==> config.mk <==
export PLATFORM = ihp-sg13g2
export DESIGN_NAME = parity_stream_checker_stats
export DESIGN_NICKNAME = d
export VERILOG_FILES = /design/src/rtl/parity_pkg.sv /design/src/rtl/parity_stream_checker_stats.sv
export SDC_FILE = /design/constraint.sdc
export NUM_CORES = 1
export LEC_CHECK = 0
export BUFFER_PORTS_ARGS = -buffer_cell sg13g2_buf_2
export CORE_ASPECT_RATIO = 1.25
export CORE_MARGIN = 20
export CORE_UTILIZATION = 35
export DETAILED_ROUTE_END_ITERATION = 10
export GPL_TIMING_DRIVEN = 0
export PLACE_DENSITY = 0.66
export SLEW_MARGIN = 20
export SYNTH_ARGS = -nofsm -noshare
export SYNTH_HDL_FRONTEND = slang
export SYNTH_SLANG_ARGS = --single-unit
export TNS_END_PERCENT = 50
==> constraint.sdc <==
create_clock -name clk -period 2.7 [get_ports clk]
set_input_delay 0.405 -clock clk [delete_from_list [all_inputs] [get_ports clk]]
set_output_delay 0.405 -clock clk [all_outputs]
set_load 0.02 [all_outputs]
==> src/rtl/parity_pkg.sv <==
// Shared helpers for the parity checker family: the parity error function
// and the saturating counter increment.
package parity_pkg;

  // Widest data word / counter the helpers accept; callers size-cast into these.
  localparam int MAX_DATA_W = 256;
  localparam int MAX_CNT_W  = 64;

  // Error when data XOR parity does not match the selected parity sense.
  // Zero-extending the data does not change its XOR reduction.
  function automatic logic parity_err(input logic [MAX_DATA_W-1:0] data,
                                      input logic                  parity,
                                      input logic                  odd);
    return (^data) ^ parity ^ odd;
  endfunction

  // Increment a w-bit counter (held in a wider vector), holding at 2^w-1.
  function automatic logic [MAX_CNT_W-1:0] sat_inc(input logic [MAX_CNT_W-1:0] cnt,
                                                   input int                   w);
    logic [MAX_CNT_W-1:0] max_val;
    max_val = (w >= MAX_CNT_W) ? '1 : ((MAX_CNT_W'(1) << w) - MAX_CNT_W'(1));
    return (cnt == max_val) ? cnt : cnt + MAX_CNT_W'(1);
  endfunction

endpackage

==> src/rtl/parity_stream_checker_stats.sv <==
// Status block: sticky error flag plus saturating word/error counters.
// A clear in the same cycle as a counted word clears first, then counts.
module parity_stream_checker_stats
  import parity_pkg::*;
#(
  parameter int CNT_W = 16
) (
  input  logic             clk,
  input  logic             rst,
  input  logic             i_clr,
  input  logic             i_inc,
  input  logic             i_err,
  output logic             o_sticky,
  output logic [CNT_W-1:0] o_word_cnt,
  output logic [CNT_W-1:0] o_err_cnt
);

  logic             r_sticky;
  logic [CNT_W-1:0] r_word_cnt;
  logic [CNT_W-1:0] r_err_cnt;

  logic             w_sticky_base;
  logic [CNT_W-1:0] w_word_base;
  logic [CNT_W-1:0] w_err_base;
  logic             w_sticky_nxt;
  logic [CNT_W-1:0] w_word_nxt;
  logic [CNT_W-1:0] w_err_nxt;

  assign w_sticky_base = i_clr ? 1'b0 : r_sticky;
  assign w_word_base   = i_clr ? '0   : r_word_cnt;
  assign w_err_base    = i_clr ? '0   : r_err_cnt;

  // Both counters saturate at the same value, so err_count never passes word_count.
  assign w_word_nxt   = i_inc ? CNT_W'(sat_inc(MAX_CNT_W'(w_word_base), CNT_W)) : w_word_base;
  assign w_err_nxt    = (i_inc && i_err) ? CNT_W'(sat_inc(MAX_CNT_W'(w_err_base), CNT_W))
                                         : w_err_base;
  assign w_sticky_nxt = w_sticky_base | (i_inc & i_err);

  // Status registers; reset wins over clear and over counting.
  always_ff @(posedge clk) begin
    if (rst) begin
      r_sticky   <= 1'b0;
      r_word_cnt <= '0;
      r_err_cnt  <= '0;
    end else begin
      r_sticky   <= w_sticky_nxt;
      r_word_cnt <= w_word_nxt;
      r_err_cnt  <= w_err_nxt;
    end
  end

  assign o_sticky   = r_sticky;
  assign o_word_cnt = r_word_cnt;
  assign o_err_cnt  = r_err_cnt;

endmodule

# Yosys cells after proc, flatten, opt, wreduce, memory -nomap -nowiden
# Cells that the tools add are included.
# Widths: inputs -> output; s select.
# totals
reg_bits	33
in_bits	5
output_inout_bits	33
word_cells	17
# classes
n_addsub	2
n_eq_ne	2
mux	7
bitwise	2
n_reduce_logical	1
# ops
operator	count
$mux 16	6
$add 16x1->16 const B	2
$eq 16x16->1 const B	2
$and 1x1->1	1
$logic_and 1x1->1	1
$mux 1	1
$or 1x1->1	1

# Longest topological paths before layout
# Gate-level depths: netlist (run 1).
# logic_depth
ltp_word	4
ltp_mapped	7
depth_no_buf	5

# Worst setup path before layout (run 1)
# No wires, ideal clock.
# synth_path
path_type	input to register
from	input i_clr
to	register r_word_cnt[14] (netlist: o_word_cnt[14])
setup_time_ns	0.122
arrival_ns	1.311
t_required_ns	2.578
path_slack_ns	1.267
stages	5
n_path_buf	0
cell_sequence	nand3b_1 nor4_2 and4_1 mux2_1 nor2_1
# synth_between
elab_chain_cells	4
word_cells_on_any_way	5
classes_between	add/sub (1); eq/ne (1); mux (3)
# synth_lines
element	line	source
start, declared	parity_stream_checker_stats.sv:10	input logic i_clr,
$mux 16 (*)	parity_stream_checker_stats.sv:30	assign w_word_base = i_clr ? '0 : r_word_cnt;
$add 16x1->16 or $eq 16x16->1 (tied branches)	parity_pkg.sv:22	return (cnt == max_val) ? cnt : cnt + MAX_CNT_W'(1);
$mux 16	parity_pkg.sv:22	
$mux 16 (*)	parity_stream_checker_stats.sv:34	assign w_word_nxt = i_inc ? CNT_W'(sat_inc(MAX_CNT_W'(w_word_base), CNT_W)) : w_word_base;
end signal, assigned	parity_stream_checker_stats.sv:47	r_word_cnt <= w_word_nxt;
end, declared	parity_stream_checker_stats.sv:19	logic [CNT_W-1:0] r_word_cnt;
# Every way passes the cells marked *; elsewhere a longest branch is shown, timed or not.
# A chain may end at the register's enable or synchronous reset.

# Worst setup path after layout (run 1)
# layout_path
from	input i_clr
to	register r_word_cnt[2] (netlist: o_word_cnt[2])
# Same word-level chain as after synthesis.

==> results by group, run 1 <==
Drt
  – Residual antenna-violating net count after detailed routing: 0
  – Initial detailed-routing violation count: 141
  – Average wire per standard cell: 23.24 um
  – Post-detailed-route via-to-cell ratio: 5.708
  – Remaining DRCs: 0
  – 1st-pass router iterations: 4
  – Via count: 1758
  – Total detailed-routing wirelength: 7.158 mm

Floorplan
  – Core Region: 9297 sq um
  – Die boundary height: 150.1 um
  – Die outline area: 19230 sq um
  – I/O pin count: 38
  – Width of the chip: 128.1 um
  – Number of placement rows: 28
  – Tap cells: 0
  – Initial Utilization: 36.53%

Timing
  – Smallest hold slack: 325.7 ps
  – Period Utilization, post-route: 63.84%
  – Worst-case clock skew: 5.117 ps
  – Slew at the pin with the worst max-slew slack: 522.6 ps
  – Count of final hold-check violations: 0
  – Slew HR: 79.16%
  – Number of max-fanout violations in the final report: 0
  – Number of pins with negative max-slew slack in the final report: 0
  – Setup repair after global routing missed its margin: no
  – Post-layout minimum cycle time: 1724 ps
  – Top achievable clock speed: 0.5802 GHz
  – Number of failing setup endpoints in the final timing report: 0
  – Setup TNS: 0 ps

Placed design
  – Total half-perimeter wirelength after legalization and detailed placement: 5.626 mm
  – Placed cell areas: 4023 sq um
  – Global placer's final weighted congestion: 0.5003
  – Cell count after placement: 292
  – Number of buffer cells added on primary ports: 37

CTS
  – Maximum buffer depth of the clock tree: 2
  – Clock tree root buffer cell: buf_4
  – Post-CTS sizing: 0
  – Count of hold buffers inserted by post-cts repair: 0
  – Clock-pin slew reported for the worst setup and hold paths after clock tree synthesis: 40 ps
  – # clock sinks: 33
  – Total CTS buffers: 9
  – Buffers inserted during post-CTS setup optimization: 0
  – Clock tree from TritonCTS: done
  – Number of levels in the clock H-tree: 3
  – Latest clock arrival within the worst-skew pair: 230 ps

Yosys
  – Yosys cell types: 32
  – Most instantiated flip-flop cell in the synthesis netlist: dfrbpq_1
  – Ys Warns: 1
  – Gate Count Post-Synth: 215
  – #FFs+latches synth: 33
  – Cell Area, Synth: 3397 sq um
  – Mean instance size in the synthesized netlist: 15.80 sq um
  – Synth area leader: dfrbpq_1
  – Yosys top cell area share: 47.60%
  – Share of synthesized area occupied by flip-flops and latches: 47.60%
  – Dominant cells by area after synthesis: dfrbpq_1 (48%), nand2_1 (6.2%), a21oi_1 (5.9%)

Global route
  – Congestion Overflow GR: 0
  – Via count of the first global-routing pass: 1737
  – Antenna violations before repair: 0
  – Maximum number of pins on one net before global-route repair: 9
  – Wire length of the first global-routing pass: 11.24 mm
  – Total routing resource utilization after global routing: 5.501%

Power and ir drop
  – Net switching power figure: 0.0001567 W
  – Share of total power in combinational logic: 3.7%
  – Switching portion of total power: 16.33%
  – Leakage dissipation: 327.2 nW
  – Clock share of power: 26.9%
  – Total power: 0.0009599 W
  – Worst IR Drop VDD: 1748 uV
  – Internal portion of total power: 0.0008028 W
  – Share of total power in sequential cells: 69.3%
  – Power per standard cell area: 229.0 nW/um^2

Finish
  – Post-layout instance count excluding filler cells: 308
  – Post-layout instance area: 4191 sq um
  – Ratio of cells with drive above 1 in the final layout: 17.21%
  – Area delta synth->final: 23.40%
  – Final net count: 308
  – Diode insertion count for antenna repair: 0

Setup path
  – Worst reg2reg startpoint: o_word_cnt[0]
  – Type of element capturing the critical path: flip-flop
  – Worst-path maximum fanout: 8
  – Startpoint kind of the worst setup timing path: primary input
  – Critical setup path kind: in2reg
  – Data arrival time of the worst path: 1820 ps
  – CP required: 2800 ps
  – Startpoint of the worst setup timing path: i_clr

Outcome
  – Result of the run: completed

Hold path
  – Type of the tightest min-delay check: reg2reg
  – Hold Startpoint: o_sticky

Run
  – Total of max-cap violations: 0
## cells in the final DEF (no fill, tap or decap), types with 3 or more instances in the layout
cell type and instances:
buf_2 38, a221oi_1 5, nor2b_1 5, dfrbpq_1 33
inv_1 15, mux2_1 4, xor2_1 3, and4_1 4
nor2_1 11, buf_4 10, tiehi 33, nand4_1 11
nand3_1 10, buf_1 15, nor3_1 13, nor4_1 8
nand2_1 29, nand2b_1 4, xnor2_1 8, and2_1 8
o21ai_1 7, a21oi_1 22
## metal layers
metal	up-vias	global-route usage [%]	part of all wire, %	wire length (um)
Metal2	781	14.57	55	3919
Metal4	0	0	3.1	219
Metal1	946	-	-	-
Metal3	31	8.203	42	3019
Metal5	-	0	0	0
## cells in the mapped netlist, types with 3 or more instances
cell type and count:
a221oi_1 5, nor2b_1 5, nand4_1 11, nand2_1 29, and4_1 4, inv_1 8, buf_1 7, o21ai_1 7
dfrbpq_1 33, mux2_1 4, nor3_1 13, xnor2_1 8, nand3_1 10, xor2_1 3, and2_1 8, nor4_1 8
nor2_1 11, a21oi_1 22, nand2b_1 4
## final cells by class
class / instances / area (sq um)
timing repair buffer: 45 / 393.7
inverter: 8 / 43.55
buffer: 9 / 74.39
multi-input combinational: 164 / 1655
fill: 605 / 5106
sequential: 33 / 1617
tie: 33 / 239.5
clock inverter: 7 / 38.10
clock buffer: 9 / 130.6
## logic make-up (layout without fill, tap and decap cells)
logic type      Yosys count  count (layout)  synth area share [%]
flops                    33              33                 47.60
xor+xnor                 11              11                 4.701
mux                       4               4                 2.137
simple gates            114             114                 31.62
buf+inv                  17              78                 3.472
other cells               1              33                0.2137
compound gates           35              35                 10.26
## critical path, cell delays in order
cell and delay, ps:
buf_2 90, buf_4 90, buf_1 170, inv_1 180, buf_1 150, buf_1 200, buf_1 160, buf_1 210
nand2_1 90, a21oi_1 90
## worst paths after layout
path	end	cells after the start	slack, ps
max	o_word_cnt[2]	10	980
min	o_sticky	2	330
max reg2reg	o_word_cnt[14]	6	1260
min reg2reg	o_sticky	2	330
## registers in the layout (all words and copies together) (netlist names)
| register | cells |
|---|---|
| o_word_cnt | 16 |
| o_sticky | 1 |
| o_err_cnt | 16 |
## power groups by stage
| stage | Combinational, W | Clock, W | Sequential, W |
|---|---|---|---|
| 2_1_floorplan | 0.0000179 | 0 | 0.000675 |
| 3_3_place_gp | 0.0000323 | 0 | 0.000673 |
| 3_5_place_dp | 0.0000355 | 0 | 0.000673 |
| 4_1_cts | 0.0000355 | 0.000268 | 0.000665 |
| 5_1_grt | 0.0000401 | 0.000291 | 0.000665 |
| 6_report | 0.0000358 | 0.000259 | 0.000665 |
## stage by stage
step           setup slack, ps  utilization (%)
6_report                 976.4            45.08
5_1_grt                  829.0            45.08
4_1_cts                  950.2            45.08
3_5_place_dp             711.0            43.27
3_3_place_gp             976.6            42.64
2_1_floorplan             1267                -
(Power assumes the default switching activity.)
==> inputs of run 2 (changes only) <==
- clock period: 2.7 -> 1.6 ns (I/O delays scaled with it)
==> results by group, run 2 (synthesized netlist as in run 1, its figures left out) <==
Hold path
  – Hold Path Depth: 3
  – Worst Hold End: o_err_cnt[10]
  – Hold Startpoint: rst
  – Type of the tightest min-delay check: in2reg

Setup path
  – Data arrival time of the worst path: 1560 ps
  – Startpoint kind of the worst setup timing path: primary input
  – Register-to-Register Path Depth: 6
  – Worst-path maximum fanout: 8
  – Terminus of the critical flop-to-flop path: o_err_cnt[14]
  – Type of element capturing the critical path: flip-flop
  – Critical setup path kind: in2reg
  – Critical Path, Cell by Cell: buf_2 -> buf_4 -> buf_1 -> nor2b_2 -> nand4_1 -> nor4_1 -> nand4_1 -> nand3_1
  – Worst reg2reg startpoint: o_err_cnt[2]
  – Worst setup slack for register-to-register paths: 170 ps
  – Cell repeated most along the worst path: nand4_1
  – CP max-delay cell: nand4_1
  – CP required: 1690 ps
  – Delay of the slowest cell on the worst path: 330 ps
  – Top delay family on crit path: simple AND/OR/NAND/NOR gates
  – Bufs and invs on worst path: 3

Floorplan
  – Tap cells: 0
  – Core Region: 9297 sq um
  – Initial Utilization: 36.53%
  – Die outline area: 19230 sq um
  – Width of the chip: 128.1 um
  – Number of placement rows: 28
  – I/O pin count: 38
  – Die boundary height: 150.1 um

CTS
  – # clock sinks: 33
  – Count of hold buffers inserted by post-cts repair: 0
  – Clock tree from TritonCTS: done
  – Maximum buffer depth of the clock tree: 2
  – Post-CTS sizing: 0
  – Latest clock arrival within the worst-skew pair: 230 ps
  – Number of levels in the clock H-tree: 3
  – Clock tree root buffer cell: buf_4
  – Clock-pin slew reported for the worst setup and hold paths after clock tree synthesis: 40 ps
  – Total CTS buffers: 9
  – Buffers inserted during post-CTS setup optimization: 0

Drt
  – Via count: 1781
  – Remaining DRCs: 0
  – Average wire per standard cell: 23.40 um
  – Initial detailed-routing violation count: 130
  – 1st-pass router iterations: 4
  – Residual antenna-violating net count after detailed routing: 0
  – Total detailed-routing wirelength: 7.206 mm
  – Post-detailed-route via-to-cell ratio: 5.782

Global route
  – Via count of the first global-routing pass: 1737
  – Congestion Overflow GR: 0
  – Wire length of the first global-routing pass: 11.24 mm
  – Antenna violations before repair: 0
  – Maximum number of pins on one net before global-route repair: 9
  – Total routing resource utilization after global routing: 5.501%

Timing
  – Top achievable clock speed: 0.6837 GHz
  – Slew HR: 86.74%
  – Post-layout minimum cycle time: 1463 ps
  – Slew at the pin with the worst max-slew slack: 332.5 ps
  – Number of pins with negative max-slew slack in the final report: 0
  – Setup repair after global routing missed its margin: no
  – Number of failing setup endpoints in the final timing report: 0
  – Count of final hold-check violations: 0
  – Number of max-fanout violations in the final report: 0
  – Worst-case clock skew: 5.321 ps
  – Period Utilization, post-route: 91.41%

Power and ir drop
  – Total power: 0.001621 W
  – Worst IR Drop VDD: 2949 uV
  – Leakage dissipation: 326.0 nW
  – Power per standard cell area: 384.3 nW/um^2

Placed design
  – Number of buffer cells added on primary ports: 37
  – Total half-perimeter wirelength after legalization and detailed placement: 5.626 mm
  – Global placer's final weighted congestion: 0.5003

Finish
  – Count of filler cells inserted in the layout: 602
  – Diode insertion count for antenna repair: 0
  – Top library cells by usage in the layout, fill and taps aside: buf_2 (39), dfrbpq_1 (33), tiehi (33)
  – Most common cell after layout, fill and taps aside: buf_2
  – Area delta synth->final: 24.15%
  – Post-layout util: 45.36%
  – Ratio of cells with drive above 1 in the final layout: 18.51%
  – Final net count: 308

Run
  – Total of max-cap violations: 0

Outcome
  – Result of the run: completed
[run 2: cell types whose count changed in the layout (fill, tap and decap cells not counted)]
cell    before  now
nor4_1       8    6
inv_2        0    1
nor4_2       2    4
inv_1       15   14
buf_2       38   39
buf_1       15   14
[run 2: metal layers]
| metal | wire length (um) | GRT usage (%) |
|---|---|---|
| Metal4 | 223 | 0 |
| Metal3 | 3027 | 8.203 |
| Metal5 | 0 | 0 |
| Metal2 | 3956 | 14.57 |
[run 2: power breakdown]
| group | switching (W) | internal (W) |
|---|---|---|
| combinational | 0.0000443 | 0.0000169 |
| sequential | 0.00000368 | 0.00112 |
| clock | 0.000217 | 0.000219 |
[run 2: how the worst max path moves through the flow]
stage                              from        endpoint  slack, ps  cells past startpoint
after floorplan           o_word_cnt[1]  o_word_cnt[14]        260                      5
after CTS                         i_clr        o_sticky         20                     10
after global routing      o_word_cnt[0]  o_word_cnt[14]         60                      6
final                             i_clr   o_err_cnt[13]        140                      8
after global placement            i_clr   o_word_cnt[5]         40                      7
after detailed placement          i_clr        o_sticky       -220                     10
[run 2: worst min-delay path: cells and delay by family]
family	cells	cell delay, ps
buffers and inverters	2	170
AO/OA/AOI/OAI	1	40
[run 2: metrics by stage]
step / hold slack [ps] / cells / setup TNS [ps] / setup slack [ps] / area (sq um)
after floorplan: 345.2 / 247 / 0 / 255.2 / 3629
after global routing: 260.2 / 308 / 0 / 55.82 / 4217
after CTS: 245.3 / 308 / 0 / 15.18 / 4191
final: 261.4 / 308 / 0 / 137.4 / 4217
after global placement: 308.1 / 284 / 0 / 41.56 / 3964
after detailed placement: 321.1 / 292 / -3090 / -224.0 / 4023
[run 2: cell type report]
cell class              count  area (sq um)  area share [%]
tie cells                  33         239.5           5.680
inverters                   8         45.36           1.076
plain buffers               9         74.39           1.764
clock buffers               9         130.6           3.098
clock inverters             7         38.10          0.9036
repair buffers             45         395.5           9.380
multi-input cells         164          1677           39.76
flip-flops and latches     33          1617           38.34
==> inputs of run 3 (changes only) <==
- REMOVE_ABC_BUFFERS: unset -> 1
==> results by group, run 3 (synthesized netlist as in run 1, its figures left out) <==
Floorplan
  – Core Region: 9297 sq um
  – Initial Utilization: 36.53%
  – Width of the chip: 128.1 um
  – I/O pin count: 38
  – Die boundary height: 150.1 um
  – Die outline area: 19230 sq um
  – Tap cells: 0
  – Number of placement rows: 28

Placed design
  – Placed cell areas: 3992 sq um
  – Global placer's final weighted congestion: 0.5091
  – Number of buffer cells added on primary ports: 37
  – Total half-perimeter wirelength after legalization and detailed placement: 5.330 mm

Setup path
  – Startpoint of the worst setup timing path: i_clr
  – CP required: 1700 ps
  – Worst-path maximum fanout: 8
  – Worst setup slack for register-to-register paths: 160 ps
  – Terminus of the critical flop-to-flop path: o_err_cnt[10]
  – Endpoint of the worst setup timing path: o_word_cnt[14]
  – Critical setup path kind: in2reg
  – Register-to-Register Path Depth: 6
  – Type of element capturing the critical path: flip-flop
  – Startpoint kind of the worst setup timing path: primary input
  – Worst reg2reg startpoint: o_err_cnt[0]
  – Data arrival time of the worst path: 1600 ps

Drt
  – Initial detailed-routing violation count: 104
  – Remaining DRCs: 0
  – Residual antenna-violating net count after detailed routing: 0
  – Post-detailed-route via-to-cell ratio: 5.615
  – Total detailed-routing wirelength: 7.020 mm
  – 1st-pass router iterations: 5
  – Via count: 1735
  – Average wire per standard cell: 22.72 um

Global route
  – Congestion Overflow GR: 0
  – Antenna violations before repair: 0
  – Via count of the first global-routing pass: 1712
  – Maximum number of pins on one net before global-route repair: 9
  – Wire length of the first global-routing pass: 10.77 mm
  – Total routing resource utilization after global routing: 5.109%

Timing
  – Slew HR: 85.74%
  – Worst-case clock skew: 4.345 ps
  – Top achievable clock speed: 0.6699 GHz
  – Number of max-fanout violations in the final report: 0
  – Number of pins with negative max-slew slack in the final report: 0
  – Count of final hold-check violations: 0
  – Number of failing setup endpoints in the final timing report: 0
  – Post-layout minimum cycle time: 1493 ps
  – Slew at the pin with the worst max-slew slack: 357.6 ps
  – Setup repair after global routing missed its margin: no
  – Setup TNS: 0 ps
  – Period Utilization, post-route: 93.29%

Power and ir drop
  – Clock share of power: 27.2%
  – Share of total power in combinational logic: 3.5%
  – Share of total power in sequential cells: 69.3%
  – Worst IR Drop VDD: 5881 uV
  – Leakage dissipation: 326.1 nW
  – Internal portion of total power: 0.001353 W
  – Switching portion of total power: 16.39%
  – Power per standard cell area: 385.2 nW/um^2
  – Net switching power figure: 0.0002654 W
  – Total power: 0.001619 W

Finish
  – Multi-input combinational cell area: 1666 sq um
  – Area delta synth->final: 23.77%
  – Most common cell after layout, fill and taps aside: buf_2
  – Final net count: 309
  – Top library cells by usage in the layout, fill and taps aside: buf_2 (39), dfrbpq_1 (33), tiehi (33)
  – Post-layout instance area: 4204 sq um
  – Diode insertion count for antenna repair: 0
  – Ratio of cells with drive above 1 in the final layout: 17.48%
  – Area used by sequential logic in the layout: 1617 sq um
  – Count of filler cells inserted in the layout: 599

Outcome
  – Result of the run: completed

CTS
  – Number of levels in the clock H-tree: 3
  – Total CTS buffers: 9
  – Maximum buffer depth of the clock tree: 2
  – Clock tree from TritonCTS: done
  – Clock tree root buffer cell: buf_4
  – # clock sinks: 33
  – Clock-pin slew reported for the worst setup and hold paths after clock tree synthesis: 40 ps
  – Count of hold buffers inserted by post-cts repair: 0
  – Latest clock arrival within the worst-skew pair: 220 ps

Run
  – Total of max-cap violations: 0

Hold path
  – Type of the tightest min-delay check: in2reg
==> run 3: cell count changes in the layout (fill, tap and decap cells not counted), sizes merged <==
cell	delta
buf	+1
==> run 3: what timing repair did <==
action,CTS,global route
endpoints found under the setup margin,0,15
resized for setup,0,2
setup buffers,0,4
==> run 3: power groups by stage <==
stage | combinational (W) | clock (W) | sequential [W]
floorplan | 0.0000199 | 0 | 0.00114
global placement | 0.0000477 | 0 | 0.00114
detailed placement | 0.0000560 | 0 | 0.00114
CTS | 0.0000563 | 0.000459 | 0.00112
global route | 0.0000637 | 0.000497 | 0.00112
finish | 0.0000563 | 0.000440 | 0.00112
==> run 3: critical path, cell delays in order <==
cell and delay (ps):
buf_2 60, buf_1 130, buf_1 170, nand3b_1 210
nor4_2 200, buf_2 170, and4_1 200, mux2_1 170
nor2_1 50
==> run 3: metrics by stage <==
step	cells	utilization, %	setup WS [ps]	hold slack (ps)
after floorplan	238	-	256.7	292.7
after global placement	275	41.84	-50.86	304.3
after detailed placement	289	42.94	-202.5	308.0
after CTS	305	44.75	9.872	263.2
after global routing	309	45.22	17.24	261.6
final	309	45.22	107.3	277.3
==> run 3: cell type report <==
cell class / count / area share, %
Inverter: 8 / 1.036
Tie cell: 33 / 5.697
Clock buffer: 9 / 3.107
Multi-Input combinational cell: 164 / 39.62
Sequential cell: 33 / 38.45
Timing Repair Buffer: 55 / 11.18
Clock inverter: 7 / 0.9063
==> run 3: routing by layer <==
layer / global-route usage [%] / share of wire (%) / routed length, um / up-vias
Metal2: 13.48 / 57 / 3983 / 772
Metal4: 0 / 1.3 / 92 / 2
Metal3: 7.656 / 42 / 2942 / 19
Metal5: 0 / 0.014 / 1 / -
Metal1: - / - / - / 942
==> run 3: worst min path at each step <==
stage	endpoint	from	depth (start not counted)
6_report	o_word_cnt[0]	i_inc	3
5_1_grt	o_word_cnt[0]	i_inc	3
4_1_cts	o_word_cnt[0]	i_inc	3
3_5_place_dp	o_sticky	o_sticky	2
3_3_place_gp	o_sticky	o_sticky	2
2_1_floorplan	o_err_cnt[15]	rst	1
